File: src/rtl/wb_pkg.sv
// wb_pkg: shared types and constants for the writeback arbiter
package wb_pkg;
  localparam logic [4:0] REG_X0 = 5'd0;
  typedef struct packed {
    logic        live;
    logic [4:0]  rd;
    logic [31:0] data;
  } wb_req_t;
endpackage

File: src/rtl/wb_arbiter_if.sv
// wb_arbiter_if: ALU/LSU result streams, register-file write port and hazard lookup
interface wb_arbiter_if #(parameter int DEPTH = 4);
  logic                         alu_valid;
  logic [4:0]                   alu_rd;
  logic [31:0]                  alu_data;
  logic                         lsu_valid;
  logic                         lsu_ready;
  logic [4:0]                   lsu_rd;
  logic [31:0]                  lsu_data;
  logic                         rd_wren;
  logic [4:0]                   rd_addr;
  logic [31:0]                  rd_data;
  logic [4:0]                   rs1_addr;
  logic [4:0]                   rs2_addr;
  logic                         rs1_pending;
  logic                         rs2_pending;
  logic [$clog2(DEPTH+1)-1:0]   fifo_count;
  modport master (
    output alu_valid, alu_rd, alu_data, lsu_valid, lsu_rd, lsu_data, rs1_addr, rs2_addr,
    input  lsu_ready, rd_wren, rd_addr, rd_data, rs1_pending, rs2_pending, fifo_count
  );
  modport slave (
    input  alu_valid, alu_rd, alu_data, lsu_valid, lsu_rd, lsu_data, rs1_addr, rs2_addr,
    output lsu_ready, rd_wren, rd_addr, rd_data, rs1_pending, rs2_pending, fifo_count
  );
endinterface

File: src/rtl/wb_fifo.sv
// wb_fifo: LSU result queue with per-rd squash and a flattened rd/live view
module wb_fifo
  import wb_pkg::*;
#(
  parameter int DEPTH = 4
) (
  input  logic                       i_clk,
  input  logic                       i_reset,
  input  logic                       push,
  input  wb_req_t                    push_req,
  input  logic                       pop,
  input  logic                       squash,
  input  logic [4:0]                 squash_rd,
  output wb_req_t                    head,
  output logic [$clog2(DEPTH+1)-1:0] count,
  output logic [DEPTH*5-1:0]         view_rd,
  output logic [DEPTH-1:0]           view_live
);
  localparam int AW = $clog2(DEPTH);
  localparam int CW = $clog2(DEPTH+1);
  wb_req_t mem [DEPTH];
  logic [AW-1:0] wp, rp;
  assign head = mem[rp];
  always_comb begin
    view_rd = '0;
    view_live = '0;
    for (int i = 0; i < DEPTH; i++) begin
      view_rd[i*5 +: 5] = mem[i].rd;
      view_live[i] = mem[i].live;
    end
  end
  // an entry pushed alongside a squash to the same rd is born dead
  always_ff @(posedge i_clk or negedge i_reset) begin
    if (!i_reset) begin
      mem <= '{default: '0};
      wp <= '0;
      rp <= '0;
      count <= '0;
    end else begin
      for (int i = 0; i < DEPTH; i++)
        if (squash && mem[i].rd == squash_rd) mem[i].live <= 1'b0;
      if (pop) mem[rp].live <= 1'b0;
      if (push) mem[wp] <= wb_req_t'{live: push_req.live && !(squash && push_req.rd == squash_rd),
                                      rd: push_req.rd, data: push_req.data};
      wp <= push ? wp + AW'(1) : wp;
      rp <= pop ? rp + AW'(1) : rp;
      count <= count + CW'(push) - CW'(pop);
    end
  end
endmodule

File: src/rtl/wb_arbiter.sv
// wb_arbiter: merges ALU and LSU results onto the register-file write port
module wb_arbiter
  import wb_pkg::*;
#(
  parameter int DEPTH = 4
) (
  input logic         i_clk,
  input logic         i_reset,
  wb_arbiter_if.slave bus
);
  localparam int CW = $clog2(DEPTH+1);
  logic alu_wr, lsu_fire, lsu_live, empty, bypass, push, pop, hit1, hit2;
  wb_req_t head, src, out_q;
  logic [CW-1:0] count;
  logic [DEPTH*5-1:0] view_rd;
  logic [DEPTH-1:0] view_live;
  wb_fifo #(.DEPTH(DEPTH)) u_fifo (
    .i_clk(i_clk), .i_reset(i_reset),
    .push(push), .push_req(wb_req_t'{live: 1'b1, rd: bus.lsu_rd, data: bus.lsu_data}),
    .pop(pop), .squash(alu_wr), .squash_rd(bus.alu_rd),
    .head(head), .count(count), .view_rd(view_rd), .view_live(view_live)
  );
  assign bus.lsu_ready = count < CW'(DEPTH);
  always_comb begin
    alu_wr = bus.alu_valid && bus.alu_rd != REG_X0;
    lsu_fire = bus.lsu_valid && bus.lsu_ready;
    lsu_live = lsu_fire && bus.lsu_rd != REG_X0;
    empty = count == '0;
    bypass = lsu_live && empty && !alu_wr;
    push = lsu_live && !bypass;
    pop = !alu_wr && !empty;
    src = alu_wr ? wb_req_t'{live: 1'b1, rd: bus.alu_rd, data: bus.alu_data}
        : pop    ? head
        :          wb_req_t'{live: bypass, rd: bus.lsu_rd, data: bus.lsu_data};
    hit1 = 1'b0;
    hit2 = 1'b0;
    for (int i = 0; i < DEPTH; i++) begin
      hit1 = hit1 | (view_live[i] && view_rd[i*5 +: 5] == bus.rs1_addr);
      hit2 = hit2 | (view_live[i] && view_rd[i*5 +: 5] == bus.rs2_addr);
    end
  end
  // address and data only move on a real write so idle and squashed slots hold them
  always_ff @(posedge i_clk or negedge i_reset) begin
    if (!i_reset) begin
      out_q <= '0;
    end else begin
      out_q.live <= src.live;
      if (src.live) begin
        out_q.rd <= src.rd;
        out_q.data <= src.data;
      end
    end
  end
  assign bus.rd_wren = out_q.live;
  assign bus.rd_addr = out_q.rd;
  assign bus.rd_data = out_q.data;
  assign bus.fifo_count = count;
  assign bus.rs1_pending = bus.rs1_addr != REG_X0 && (hit1 || (out_q.live && out_q.rd == bus.rs1_addr));
  assign bus.rs2_pending = bus.rs2_addr != REG_X0 && (hit2 || (out_q.live && out_q.rd == bus.rs2_addr));
endmodule

File: src/flat_wrapper.sv
// flat-port wrapper written by rule: the top's interface ports become plain ports
module wb_arbiter_flat import wb_pkg::*;
#(
  parameter int DEPTH = 4
)
  (i_clk, i_reset, bus_alu_valid, bus_alu_rd, bus_alu_data, bus_lsu_valid, bus_lsu_rd, bus_lsu_data, bus_rs1_addr, bus_rs2_addr, bus_lsu_ready, bus_rd_wren, bus_rd_addr, bus_rd_data, bus_rs1_pending, bus_rs2_pending, bus_fifo_count);
  wb_arbiter_if #(.DEPTH(DEPTH)) bus_i ();
  input logic i_clk;
  input logic i_reset;
  input wire logic [$bits(bus_i.alu_valid)-1:0] bus_alu_valid;
  input wire logic [$bits(bus_i.alu_rd)-1:0] bus_alu_rd;
  input wire logic [$bits(bus_i.alu_data)-1:0] bus_alu_data;
  input wire logic [$bits(bus_i.lsu_valid)-1:0] bus_lsu_valid;
  input wire logic [$bits(bus_i.lsu_rd)-1:0] bus_lsu_rd;
  input wire logic [$bits(bus_i.lsu_data)-1:0] bus_lsu_data;
  input wire logic [$bits(bus_i.rs1_addr)-1:0] bus_rs1_addr;
  input wire logic [$bits(bus_i.rs2_addr)-1:0] bus_rs2_addr;
  output wire logic [$bits(bus_i.lsu_ready)-1:0] bus_lsu_ready;
  output wire logic [$bits(bus_i.rd_wren)-1:0] bus_rd_wren;
  output wire logic [$bits(bus_i.rd_addr)-1:0] bus_rd_addr;
  output wire logic [$bits(bus_i.rd_data)-1:0] bus_rd_data;
  output wire logic [$bits(bus_i.rs1_pending)-1:0] bus_rs1_pending;
  output wire logic [$bits(bus_i.rs2_pending)-1:0] bus_rs2_pending;
  output wire logic [$bits(bus_i.fifo_count)-1:0] bus_fifo_count;
  assign bus_i.alu_valid = bus_alu_valid;
  assign bus_i.alu_rd = bus_alu_rd;
  assign bus_i.alu_data = bus_alu_data;
  assign bus_i.lsu_valid = bus_lsu_valid;
  assign bus_i.lsu_rd = bus_lsu_rd;
  assign bus_i.lsu_data = bus_lsu_data;
  assign bus_i.rs1_addr = bus_rs1_addr;
  assign bus_i.rs2_addr = bus_rs2_addr;
  assign bus_lsu_ready = bus_i.lsu_ready;
  assign bus_rd_wren = bus_i.rd_wren;
  assign bus_rd_addr = bus_i.rd_addr;
  assign bus_rd_data = bus_i.rd_data;
  assign bus_rs1_pending = bus_i.rs1_pending;
  assign bus_rs2_pending = bus_i.rs2_pending;
  assign bus_fifo_count = bus_i.fifo_count;
  wb_arbiter #(.DEPTH(DEPTH)) u_core (.i_clk(i_clk), .i_reset(i_reset), .bus(bus_i));
endmodule
File: config.mk
export PLATFORM = asap7
export DESIGN_NAME = wb_arbiter_flat
export DESIGN_NICKNAME = d
export VERILOG_FILES = /design/src/rtl/wb_pkg.sv /design/src/rtl/wb_arbiter_if.sv /design/src/rtl/wb_fifo.sv /design/src/rtl/wb_arbiter.sv /design/src/flat_wrapper.sv
export SDC_FILE = /design/constraint.sdc
export NUM_CORES = 1
export LEC_CHECK = 0
export ABC_AREA = 1
export BUFFER_PORTS_ARGS = -buffer_cell BUFx2_ASAP7_75t_R
export CAP_MARGIN = 20
export CORE_UTILIZATION = 39
export CORNER = TC
export DETAILED_ROUTE_END_ITERATION = 10
export GPL_TIMING_DRIVEN = 1
export HOLD_SLACK_MARGIN = 3.0
export PLACE_DENSITY = 0.58
export SLEW_MARGIN = 30
export SYNTH_ARGS = -nofsm -noshare
export SYNTH_HDL_FRONTEND = slang
export SYNTH_SLANG_ARGS = --single-unit
File: constraint.sdc
# times in ps, capacitances in fF
create_clock -name i_clk -period 340 [get_ports i_clk]
set_input_delay 17 -clock i_clk [delete_from_list [all_inputs] [get_ports i_clk]]
set_output_delay 17 -clock i_clk [all_outputs]
set_load 3 [all_outputs]
======== After elaboration in Yosys (flattened, before gate mapping) ========
Index checks and enable logic that the tools add are counted.
storage, ports and cells
  register bits after elaboration ......... 197
  bits of input ports ..................... 88
  output and inout port bits .............. 44
  word-level logic and storage cells ...... 104
cells by class
  $add $sub $neg .......................... 4
  magnitude comparators ................... 5
  equal/unequal tests ..................... 15
  muxes and demuxes ....................... 17
  bitwise gates (word level) .............. 8
  reduce and logical (&&, ||, !) cells .... 37
operators with widths
  cell                                                                   number
  152-bit bitwise mux                                                    2
  152-bit two-way mux                                                    2
  38-bit two-way mux                                                     6
  38-bit demux with 2-bit select                                         2
  38-bit binary-select mux with 2-bit select                             1
  5-bit == test                                                          15
  1-bit logical AND                                                      26
  5-bit nonzero test                                                     4
  3-bit >= comparator (second input constant)                            2
  3-bit by 1-bit < comparator with 1-bit output (second input constant)  2
  2-bit NOT with 3-bit output                                            2
  1-bit bitwise OR                                                       6
  2-bit by 1-bit adder with 2-bit output (second input constant)         2
  1-bit logical NOT                                                      4
  1-bit two-way mux                                                      4
  3-bit by 1-bit adder with 3-bit output                                 1
  3-bit logical NOT                                                      1
  3-bit < comparator (second input constant)                             1
  3-bit by 1-bit subtractor with 3-bit output                            1
  1-bit logical OR                                                       2

======== Depth between registers and ports, before layout ========
Gate-level depths: netlist (run 1).
  depth after elaboration ................. 9
  mapped depth ............................ 10

======== Hierarchy ========
A second synthesis (run 1) with hierarchy kept.
second synthesis, totals
  cell total of the unflattened synthesis .. 1408
  area, all modules ....................... 184.991 um^2
by module, submodules not included
  module      times used  cells each  area each (um^2)  sequential area each (um^2)
  wb_fifo     1           906         126.292           60.274
  wb_arbiter  1           502         58.699            14.405

======== Worst setup path before layout (run 1) ========
Ideal clock, no wire load.
  path kind ............................... register to register
  from .................................... register u_core.u_fifo.count[2]
  to ...................................... register u_core.u_fifo.count[2]
  setup time .............................. 8.8 ps
  data arrival time ....................... 316.0 ps
  data required time ...................... 331.2 ps
  path slack .............................. 15.2 ps
  stages on the path, launching flop included .. 10
  path buffers ............................ 2
  path through ............................ DFFASRHQNx1 AND3x1 BUFx3 INVx2 NAND2x2 BUFx2 OAI21x1 NAND2x1 FAx1 MAJx2
on the way
  cells in the longest elaborated chain, start to end .. 9
  elaborated cells between the ends (all ways) .. 12
  those cells by class .................... 2 x add/sub; 1 x order compare; 9 x reduce/logical
ends and longest elaborated chain
  item                                             line              RTL
  start, declared                                  wb_fifo.sv:15     output logic [$clog2(DEPTH+1)-1:0] count,
  start signal, assigned                           wb_fifo.sv:47     count <= count + CW'(push) - CW'(pop);
  3-bit < comparator                               wb_arbiter.sv:23  assign bus.lsu_ready = count < CW'(DEPTH);
  1-bit logical AND                                wb_arbiter.sv:26  lsu_fire = bus.lsu_valid && bus.lsu_ready;
  1-bit logical AND                                wb_arbiter.sv:27  lsu_live = lsu_fire && bus.lsu_rd != REG_X0;
  1-bit logical AND (2 in a row)                   wb_arbiter.sv:29  bypass = lsu_live && empty && !alu_wr;
  1-bit logical NOT                                wb_arbiter.sv:30  push = lsu_live && !bypass;
  1-bit logical AND                                wb_arbiter.sv:30
  3-bit by 1-bit adder with 3-bit output           wb_fifo.sv:47
  3-bit by 1-bit subtractor with 3-bit output (*)  wb_fifo.sv:47
Every way passes the cells marked *; elsewhere a longest branch is shown, timed or not.
A chain may end at the register's enable or synchronous reset.

======== Worst setup path after layout (run 1) ========
  from .................................... register u_core.u_fifo.mem, in the netlist u_core.u_fifo.view_rd[3]
  to ...................................... output port bus_rs2_pending
on the way
  cells in the longest elaborated chain, start to end .. 7
ends and longest elaborated chain
  item                             line                RTL
  start, declared                  wb_fifo.sv:21       wb_req_t mem [DEPTH];
  start signal, assigned by index  wb_fifo.sv:43       if (push) mem[wp] <= wb_req_t'{live: push_req.live && !(squash && push_req.rd == squash_rd),
  5-bit == test                    wb_arbiter.sv:39    hit2 = hit2 | (view_live[i] && view_rd[i*5 +: 5] == bus.rs2_addr);
  1-bit logical AND                wb_arbiter.sv:39
  1-bit bitwise OR (3 in a row)    wb_arbiter.sv:39
  1-bit logical OR                 wb_arbiter.sv:59    assign bus.rs2_pending = bus.rs2_addr != REG_X0 && (hit2 || (out_q.live && out_q.rd == bus.rs2_addr));
  1-bit logical AND                wb_arbiter.sv:59
  end, declared                    flat_wrapper.sv:23  output wire logic [$bits(bus_i.rs2_pending)-1:0] bus_rs2_pending;
Every way passes these cells.

==> results.md, run 1 <==
* CTS tree: done
* Worst-path maximum fanout at 6
* Number of diodes at 0
* Yosys warns at 1
* Comb pwr share at 0.497
* Switching Share at 0.4353
* Post-Synthesis Cells at 1,321
* Final period utilization at 0.9658
* Clock Power Share at 0.157
* Core Rows at 80
* # setup viols final at 0
* WL/cell at 2.267 um
* Data arrival time of the critical path at 311 ps
* Gp weighted congestion at 0.5437
* Gr ovfl total at 0
* Net Switching at 0.001935 W
* Worst path bufs/invs at 1
* Top-area cell type share of the netlist area at 0.3977
* Sequential area share after synthesis at 0.3977
* Die area at 573.2 um2
* Slew Viols, Final at 0
* Initial drt markers at 180
* Final core utilization at 0.4839
* Count of different cell masters after synthesis at 33
* Int Power at 0.002511 W
* Maximum number of pins on one net before global-route repair at 59
* Synth area leaders: DFFASRHQNx1 40%, OAI21x1 17%, NAND2x1 12%
* Delay-heaviest family, CP: flip-flops
* Critical path class: reg -> out
* Min Tclk post-route at 328.4 ps
* Final wirelength at 4507 um
* Mapped Area at 187.8 um2
* Critical Path Start Type: flop
* First-pass GRT wire length at 6899 um
* Hold crit path type: in -> reg
* MaxCap Viol Count at 0
* Area leader, netlist: DFFASRHQNx1
* Reg power frac at 0.345
* Fin nets at 1,904
* Root Buffer Master: BUFx8
* Crit end category: output port
* Unrepaired setup endpoints after global routing: no
* Clock Latency Late Sink at 83 ps
* Die height at 23.94 um
* Initial Util at 0.3975
* Worst-Margin Slew at 132.1 ps
* I/O Buffers at 131
* H-tree depth at 4
* Worst path max stage delay at 91 ps
* Final antenna-violating net count at 0
* Synthesized area per cell at 0.1421 um2
* Die X at 23.94 um
* Cell area power density at 19,450 mW/mm2
* Total track usage at 0.09620
* Total CTS buffers at 17
* Hold Vio Cnt, Final at 0
* Vias post-DR at 13,560
* Residual DRC at 0
* Area Overhead vs Synth at 21.74%
* Synth Flop Type: DFFASRHQNx1
* Deepest clock path buffer count at 2
* Tightest hold margin at 6.061 ps
* Worst Path Required at 323 ps
* Post-synth ARST share at 1.000
* Leak at 157.4 nW
* Most common cell after layout, fill and taps aside: BUFx2
* Placeable Area at 472.4 um2
* Worst VDD drop at 10.21 mV
* CP max stage cell: DFFASRHQNx1
* Worst Clk Skew at 6.767 ps
* Max-slew headroom at 0.5870
* Top-level port count at 132
* Proportion of layout cells with a drive suffix above 1 at 0.2888
* FF+latch count, synth at 197
* HPWL after DPL at 3104 um
* DRT Pass-1 Iters at 5
* Worst path cell trace: XOR2x2 -> NAND3x1 -> NOR2x1 -> NOR3x1 -> AOI21x1 -> BUFx2
* Clock Sinks at 197
* Clk slew on worst S/H paths at 17 ps
* Max frequency at 3045 MHz
* Vias per std cell at 6.822
* Vias in the first global route at 12,240
* Outcome: finished, final reports clean
* Commonest non-fill, non-tap cells in the layout: 316 x BUFx2, 267 x OAI21x1, 255 x NAND2x1
-- sequential cells by signal, indices dropped and copies added, names as in the netlist --
| register | cells |
|---|---|
| u_core.u_fifo.view_rd | 20 |
| u_core.u_fifo.mem | 128 |
| u_core.u_fifo.count | 3 |
| u_core.bus.rd_addr | 5 |
| u_core.u_fifo.view_live | 4 |
| u_core.bus.rd_wren | 1 |
| u_core.bus.rd_data | 32 |
| u_core.u_fifo.rp | 2 |
| u_core.u_fifo.wp | 2 |
-- final timing paths --
| check | cells after the start | endpoint | slack [ps] | start |
|---|---|---|---|---|
| min in group asynchronous | 5 | u_core.bus.rd_data[18] | 14 | i_reset |
| max in group asynchronous | 5 | u_core.u_fifo.view_rd[11] | 267 | i_reset |
| worst max-delay path | 6 | bus_rs2_pending | 12 | u_core.u_fifo.view_rd[3] |
| worst min-delay path | 5 | u_core.u_fifo.view_rd[12] | 6 | bus_lsu_rd[2] |
| worst max register to register | 8 | u_core.u_fifo.mem[42] | 16 | u_core.u_fifo.count[2] |
| worst min register to register | 1 | u_core.u_fifo.mem[2] | 55 | u_core.u_fifo.mem[2] |
-- metal layers --
metal  routed length (um)  vias to the layer above  track usage
M2                   1877                     7816       0.2380
M7                      0                        -            0
M1                      -                     5009            -
M6                      0                        0            0
M3                   2202                      653       0.1892
M4                    338                       85      0.02461
M5                     89                        0      0.01928
-- area by class of cell --
cell class                      count  area (um2)
Fill cell                        2568       243.8
Multi-Input combinational cell    891       97.12
Sequential cell                   197       74.68
Timing Repair Buffer              389       31.01
Tie cell                          197       8.617
Clock buffer                       23       6.371
Inverter                          122       5.351
Tap cell                          160       4.666
Clock inverter                      9      0.7727
-- timing repair --
action | 4_1_cts | 5_1_grt
hold buffers | 186 | 0
endpoints found under the setup margin | 44 | 59
endpoints found under the hold margin | 236 | 0
setup buffers | 2 | 20
pin swaps | 2 | 1
-- worst register-to-register path, stage by stage, from the launching register on --
cell,delay [ps]
DFFASRHQNx1,69
AND3x1,50
INVx2,20
OAI21x1,17
BUFx6f,25
NOR2x2,14
BUFx10,34
NAND2x1,69
OAI21x1,16
-- synthesized netlist by cell type, types with 18 or more instances --
| cell | number |
|---|---|
| OAI21x1 | 267 |
| NAND2x1 | 255 |
| DFFASRHQNx1 | 197 |
| INVx1 | 121 |
| NOR2x1 | 121 |
| BUFx2 | 59 |
| XOR2x2 | 49 |
| OAI22x1 | 45 |
| AOI21x1 | 34 |
| OR2x2 | 26 |
| BUFx3 | 22 |
| AND3x1 | 21 |
| NAND3x1 | 19 |
| BUFx6f | 18 |
-- kinds of logic after synthesis --
family                   synth area share
AND/OR/NAND/NOR                    0.2277
adder cells (fa/ha/maj)          0.001786
AO/OA/AOI/OAI                      0.2365
other                           0.0002330
flip-flops                         0.3977
XOR/XNOR                          0.05125
buffers and inverters             0.08480
-- stage by stage --
stage | setup TNS [ps] | total power [W] | cells | instance area [um2] | setup WS (ps)
6_report | 0 | 0.004446 | 1988 | 228.6 | 11.62
5_1_grt | 0 | 0.004617 | 1988 | 228.6 | 1.059
4_1_cts | 0 | 0.004430 | 1968 | 226.7 | 5.763
3_5_place_dp | -65.17 | 0.003694 | 1748 | 205.7 | -4.470
3_3_place_gp | -0.3371 | 0.003672 | 1748 | 205.7 | -0.2608
2_1_floorplan | 0 | 0.003347 | 1517 | 196.3 | 15.22
-- power groups by stage --
stage                     Sequential, W  Clock (W)  Combinational [W]
after floorplan                 0.00144          0            0.00191
after global placement          0.00155          0            0.00212
after detailed placement        0.00156          0            0.00213
after CTS                       0.00154   0.000708            0.00218
after global routing            0.00156   0.000728            0.00233
final                           0.00154   0.000700            0.00221
No activity file was read; power rests on OpenSTA's default activity.
==> run 2: changes to the inputs <==
==> constraint.sdc (replaced) <==
# times in ps, capacitances in fF
create_clock -name i_clk -period 390 [get_ports i_clk]
set_input_delay 19.5 -clock i_clk [delete_from_list [all_inputs] [get_ports i_clk]]
set_output_delay 19.5 -clock i_clk [all_outputs]
set_load 3 [all_outputs]
==> run 2 against run 1 <==
Sequential share of layout area rose by 0.18 points. Final cell count fell by 0.70%. Worst hold slack got worse by 0.52 ps. Wire length rose by 0.47%. Combinational power fell by 15%. Setup slack improved by 5.9 ps. Critical path depth rose by 2. Register-to-register slack barely moved. Power fell by 14%.
==> results.md, run 2 (synthesis results as in run 1) <==
* Initial drt markers at 192 (+6.7%)
* Leak at 155.6 nW (-1.2%)
* Worst Clk Skew at 7.167 ps (+0.3995 ps)
* Total CTS buffers at 17 (unchanged)
* TNS Setup at 0 ps (unchanged)
* Max Used Layer: M5
* Final period utilization at 0.9550
* Critical path class: reg -> reg
* Commonest non-fill, non-tap cells in the layout: 328 x BUFx2, 267 x OAI21x1, 255 x NAND2x1
* Slew Viols, Final at 0 (unchanged)
* Fin nets at 1,891 (-0.68%)
* Max-slew headroom at 0.5706 (-0.01647)
* Post-CTS setup buffers at 0 (-2)
* Top-level port count at 132 (unchanged)
* Root Buffer Master: BUFx8
* Worst-path maximum fanout at 22 (+16)
* Die height at 23.94 um (unchanged)
* Worst-Margin Slew at 137.4 ps (+5.270 ps)
* Vias post-DR at 13,460 (-0.74%)
* DRT M2 WL at 1899 um (+1.2%)
* Gr ovfl total at 0 (unchanged)
* Hold crit path type: in -> reg
* Proportion of layout cells with a drive suffix above 1 at 0.2834 (-0.005489)
* Clk slew on worst S/H paths at 15 ps (-2 ps)
* Deepest clock path buffer count at 2 (unchanged)
* Core Rows at 80 (unchanged)
* # setup viols final at 0 (unchanged)
* First-pass GRT wire length at 7004 um (+1.5%)
* I/O Buffers at 131 (unchanged)
* Clock Latency Late Sink at 82 ps (about the same)
* Initial Util at 0.3975 (unchanged)
* Final antenna-violating net count at 0 (unchanged)
* Number of diodes at 0 (unchanged)
* Area Overhead vs Synth at 21.08%
* Vias in the first global route at 12,470 (+1.8%)
* Outcome: finished, final reports clean
* Final wirelength at 4528 um (+0.47%)
* Maximum number of pins on one net before global-route repair at 63 (+6.8%)
* MaxCap Viol Count at 0 (unchanged)
* Min Tclk post-route at 372.5 ps
* Residual DRC at 0 (unchanged)
* CTS tree: done
* Dpl ws at 34.04 ps (+38.51 ps)
* Clock Sinks at 197 (unchanged)
* Max reg flops at 128 (unchanged)
* Setup ws final at 17.54 ps (+5.922 ps)
* Gp weighted congestion at 0.5480 (+0.79%)
* Largest Register: u_core.u_fifo.mem
* Worst VDD drop at 7.394 mV (-28%)
* Die X at 23.94 um (unchanged)
* WL M3 at 2192 um (-0.45%)
* Data arrival time of the critical path at 433 ps (+121 ps)
* Vias per std cell at 6.820 (about the same)
* DRT Pass-1 Iters at 4 (-1)
* Unrepaired setup endpoints after global routing: no
* WL/cell at 2.294 um (+1.2%)
* HPWL after DPL at 3089 um (-0.48%)
* Design Area, Final at 227.3 um2 (-0.54%)
* Worst Path Required at 450 ps (+127 ps)
* Critical Path Start Type: flop
* Post-CTS sizing at 0
* Placeable Area at 472.4 um2 (unchanged)
* H-tree depth at 4 (unchanged)
* Die area at 573.2 um2 (unchanged)
* Max frequency at 2685 MHz
* Hold Vio Cnt, Final at 0 (unchanged)
* DR WL M4 at 352 um (+4.1%)
* Most common cell after layout, fill and taps aside: BUFx2
* Cell area power density at 16,880 mW/mm2 (-13%)
* Crit end category: flop
* Total track usage at 0.09752 (+0.001315)
* Post-placement cell area at 204.8 um2 (-0.44%)
* Fillers at 2,591 (+0.90%)
[run 2: cell types whose count changed in the layout (fill, tap and decap cells not counted), sizes merged]
| cell | delta |
|---|---|
| INV | -3 |
| BUF | -13 |
| CKINVDC | +2 |
[run 2: path summary, 6_finish.rpt]
path | start | end | slack (ps) | depth (start not counted)
max | u_core.u_fifo.count[2] | u_core.u_fifo.mem[98] | 18 | 8
min | bus_lsu_rd[3] | u_core.bus.rd_addr[3] | 6 | 6
max reg2reg | u_core.u_fifo.count[2] | u_core.u_fifo.mem[98] | 18 | 8
min reg2reg | u_core.u_fifo.mem[2] | u_core.u_fifo.mem[2] | 55 | 1
max in group asynchronous | i_reset | u_core.u_fifo.mem[94] | 304 | 6
min in group asynchronous | i_reset | u_core.u_fifo.mem[15] | 13 | 5
[run 2: power breakdown]
part	internal (W)	switching, W
clock	0.000358	0.000251
sequential	0.00104	0.000305
combinational	0.000761	0.00112
total	0.00216	0.00168
[run 2: per-stage QoR]
step           utilization  hold slack (ps)  cells  power [W]
6_report            0.4813            5.539   1974   0.003838
5_1_grt             0.4813            3.034   1974   0.003993
4_1_cts             0.4799            3.020   1970   0.003861
3_5_place_dp        0.4336            39.82   1743   0.003216
3_3_place_gp        0.4336            39.57   1743   0.003196
2_1_floorplan            -           -1.663   1517   0.002918
[run 2: critical path, stage by stage (launching register included)]
cell	delay (ps)
DFFASRHQNx1	70
NAND2x1	16
AOI21x1	42
OAI21x1	59
NOR2x2	63
BUFx6f	46
NAND2x1	13
BUFx2	22
OAI21x1	7
[run 2: area by class of cell]
type	count	area [um2]	share of cell area
Tap cell	160	4.666	0.02052
Timing Repair Buffer	376	29.34	0.1290
Clock inverter	8	1.137	0.005002
Clock buffer	23	6.444	0.02835
Multi-Input combinational cell	891	97.12	0.4272
Tie cell	197	8.617	0.03790
Inverter	122	5.351	0.02354
Sequential cell	197	74.68	0.3285
[run 2: per-layer routing]
layer / vias up / track usage
M1: 4982 / -
M2: 7762 / 0.2408
M3: 638 / 0.1925
M4: 81 / 0.02540
M5: 0 / 0.01887
M6: 0 / 0
M7: - / 0
[run 2: timing repair]
item,4_1_cts,5_1_grt
setup endpoints to repair,0,0
hold buffers,196,2
hold endpoints to repair,228,8
==> run 3: changes to the inputs <==
--- a/config.mk
+++ b/config.mk
@@ -17,4 +17,6 @@
 export SLEW_MARGIN = 30
 export SYNTH_ARGS = -nofsm -noshare
 export SYNTH_HDL_FRONTEND = slang
+export SYNTH_HIERARCHICAL = 1
+export SYNTH_MINIMUM_KEEP_SIZE = 0
 export SYNTH_SLANG_ARGS = --single-unit
==> run 3 against run 2 <==
Area after synthesis decreased by 1.5%. Wire length increased by 0.80%. Power increased by 2.4%. Register-to-register slack about the same. Final cell count increased by 3.3%. Combinational power increased by 11%. Largest cell class unchanged.
==> results.md, run 3 <==
* Commonest non-fill, non-tap cells in the layout: 328 x BUFx2, 225 x INVx1, 210 x NOR2x1
* Placeable Area at 468.9 um2 (-0.74%)
* Total track usage at 0.09790 (+0.0003828)
* Largest Register: u_core/u_fifo/mem
* Data arrival time of the critical path at 435 ps (+2 ps)
* CTS tree: done
* Area Overhead vs Synth at 20.38%
* CP max stage cell: DFFASRHQNx1
* Leak at 146.1 nW (-6.1%)
* Fin nets at 1,958 (+3.5%)
* FF+latch count, synth at 197 (unchanged)
* Final wirelength at 4564 um (+0.80%)
* Simple-gate share of the synthesized area at 0.1923 (-0.03537)
* Outcome: finished, final reports clean
* Largest family of logic cells by synthesized area: compound AO/OA/AOI/OAI gates
* Fillers at 2,540 (-2.0%)
* Worst-path maximum fanout at 76 (+250%)
* Yosys warns at 34 (+33)
* Hold crit path type: in -> reg
* Register area at 74.68 um2 (unchanged)
* Post-synth top cells: 226 x INVx1, 211 x NOR2x1, 197 x DFFASRHQNx1
* Core Rows at 80 (unchanged)
* Most frequent CP cell: NOR2x1
* Unrepaired setup endpoints after global routing: no
* Area leader, netlist: DFFASRHQNx1
* Worst Path Required at 451 ps (about the same)
* Top-area cell type share of the netlist area at 0.4037 (+0.005956)
* Die X at 23.78 um (-0.68%)
* HPWL after DPL at 2978 um (-3.6%)
* Initial drt markers at 233 (+21%)
* H-tree depth at 4 (unchanged)
* Vias per std cell at 6.672 (-2.2%)
* Dpl ws at 16.21 ps (-17.83 ps)
* Residual DRC at 0 (unchanged)
* Synth area leaders: DFFASRHQNx1 40%, NOR2x1 10%, AO21x1 9.2%
* Min Tclk post-route at 373.6 ps (+1.157 ps)
* Hold Vio Cnt, Final at 0 (unchanged)
* Post-CTS setup buffers at 0 (unchanged)
* Final antenna-violating net count at 0 (unchanged)
* WL/cell at 2.237 um (-2.5%)
* Clock Latency Late Sink at 82 ps (about the same)
* Area of the multi-input gates at 89.45 um2 (-7.9%)
* Clock Sinks at 197 (unchanged)
* Post-synth ARST share at 1.000 (unchanged)
* Critical Path Start Type: flop
* Mapped Area at 185.0 um2 (-1.5%)
* Post-Synthesis Cells at 1,408 (+6.6%)
* Max frequency at 2677 MHz (-0.31%)
* Initial Util at 0.3945 (-0.002942)
* Sequential area share after synthesis at 0.4037 (+0.005956)
* Proportion of layout cells with a drive suffix above 1 at 0.2771 (-0.006224)
* Worst path cell trace: INVx2 -> OR3x1 -> NOR2x1 -> NOR2x1 -> NAND2x2 -> NOR2x2 -> BUFx10 -> NOR2x1 -> AO21x1 -> BUFx2
* Final core utilization at 0.4749 (-0.006327)
* TNS Setup at 0 ps (unchanged)
* Synthesized area per cell at 0.1314 um2 (-7.6%)
* Setup ws final at 16.39 ps (-1.157 ps)
* MaxCap Viol Count at 0 (unchanged)
* Die height at 23.78 um (-0.68%)
* Adder-cell share of the synthesized area at 0.001103 (-0.0006826)
* Die area at 565.4 um2 (-1.3%)
* Clk slew on worst S/H paths at 17 ps (+2 ps)
* Critical path class: reg -> reg
* Count of different cell masters after synthesis at 33 (unchanged)
* Max-slew headroom at 0.4571 (-0.1135)
* Worst VDD drop at 6.406 mV (-13%)
* Dpl cells at 1,814 (+4.1%)
* Final period utilization at 0.9580 (+0.002967)
* Cell area power density at 17,650 mW/mm2 (+4.6%)
* Worst Clk Skew at 7.412 ps (+0.2451 ps)
* Final Non-Filler Cells at 2,040 (+3.3%)
* Crit end category: flop
* Most common cell after layout, fill and taps aside: BUFx2
* Synth Flop Type: DFFASRHQNx1
* Gp weighted congestion at 0.5526 (+0.84%)
* Number of diodes at 0 (unchanged)
* Vias post-DR at 13,610 (+1.1%)
* First-pass GRT wire length at 6945 um (-0.84%)
* Root Buffer Master: BUFx8
* Deepest clock path buffer count at 2 (unchanged)
* DRT Pass-1 Iters at 4 (unchanged)
* Worst path max stage delay at 65 ps (-5 ps)
* Gr ovfl total at 0 (unchanged)
* Maximum number of pins on one net before global-route repair at 77 (+22%)
* Slew Viols, Final at 0 (unchanged)
* Xor/xnor cell area share of the yosys netlist at 0.06155 (+0.01030)
* # setup viols final at 0 (unchanged)
* Vias in the first global route at 12,590 (+0.92%)
* Worst-Margin Slew at 173.7 ps (+36.31 ps)
* Most frequent cell after synthesis: INVx1
* Post-synthesis compound-gate area fraction at 0.2282 (-0.008280)
* I/O Buffers at 131 (unchanged)
* Top-level port count at 132 (unchanged)
* Total CTS buffers at 17 (unchanged)
* Max reg flops at 128 (unchanged)
[run 3: cell types whose count changed after synthesis, sizes merged, moves of 22 or more]
cell | previous run | this run
NOR2 | 127 | 214
AND3 | 21 | 65
OAI22 | 45 | 0
AO21 | 1 | 225
OAI21 | 267 | 62
INV | 122 | 230
AO22 | 0 | 38
NAND2 | 257 | 50
XNOR2 | 11 | 33
AOI21 | 34 | 68
OR2 | 26 | 1
[run 3: worst paths after layout]
check                                             from                         to  cells after the start  slack [ps]
worst min register to register   u_core/bus.rd_data[3]      u_core/bus.rd_data[3]                      3          65
worst max register to register  u_core/u_fifo/count[1]      u_core/u_fifo/mem[52]                     10          16
min in group asynchronous                      i_reset      u_core/bus.rd_data[2]                      5          10
worst min-delay path                  bus_lsu_data[26]     u_core/u_fifo/mem[140]                      4           4
max in group asynchronous                      i_reset  u_core/u_fifo/view_rd[11]                      5         322
worst max-delay path            u_core/u_fifo/count[1]      u_core/u_fifo/mem[52]                     10          16
[run 3: metrics by stage]
stage	hold WS (ps)	total power [W]	instance area (um2)
after floorplan	-1.663	0.003021	193.7
after global placement	41.98	0.003248	201.3
after detailed placement	41.34	0.003261	201.3
after CTS	3.345	0.003941	222.4
after global routing	3.362	0.004079	222.7
final	4.114	0.003931	222.7
[run 3: cell families (layout without fill, tap and decap cells)]
| family | Yosys count | in the layout |
|---|---|---|
| buffers and inverters | 349 | 625 |
| adders and majority gates | 1 | 1 |
| other | 2 | 198 |
| DFF | 197 | 197 |
| AOI/OAI and AO/OA | 408 | 408 |
| and+or+nand+nor | 380 | 380 |
| xor gates and xnor gates | 71 | 71 |
[run 3: per-layer routing]
metal	wire, um	global-route usage	up-vias
M2	1847	0.2382	7650
M7	0	0	-
M1	-	-	5172
M4	349	0.02180	95
M5	97	0.01696	0
M3	2270	0.2009	693
M6	0	0	0
[run 3: where the power goes]
group	switching (W)	internal, W
clock network	0.000244	0.000351
logic	0.00111	0.000981
registers	0.000207	0.00104
[run 3: worst max-delay path, delay by kind of cell (launching register included)]
family,cells,cell delay (ps)
buffers and inverters,3,77
DFF,1,65
and+or+nand+nor,6,168
AOI/OAI and AO/OA,1,19
[run 3: layout make-up]
| class | instances | area share |
|---|---|---|
| Clock buffer | 25 | 0.02900 |
| Clock inverter | 5 | 0.002161 |
| Inverter | 230 | 0.04557 |
| Multi-Input combinational cell | 860 | 0.4017 |
| Sequential cell | 197 | 0.3353 |
| Tap cell | 160 | 0.02095 |
| Tie cell | 198 | 0.03889 |
| Timing Repair Buffer | 365 | 0.1264 |
[run 3: timing repair]
action,CTS,global route
endpoints found under the hold margin,239,3
endpoints found under the setup margin,0,21
hold buffers,193,3
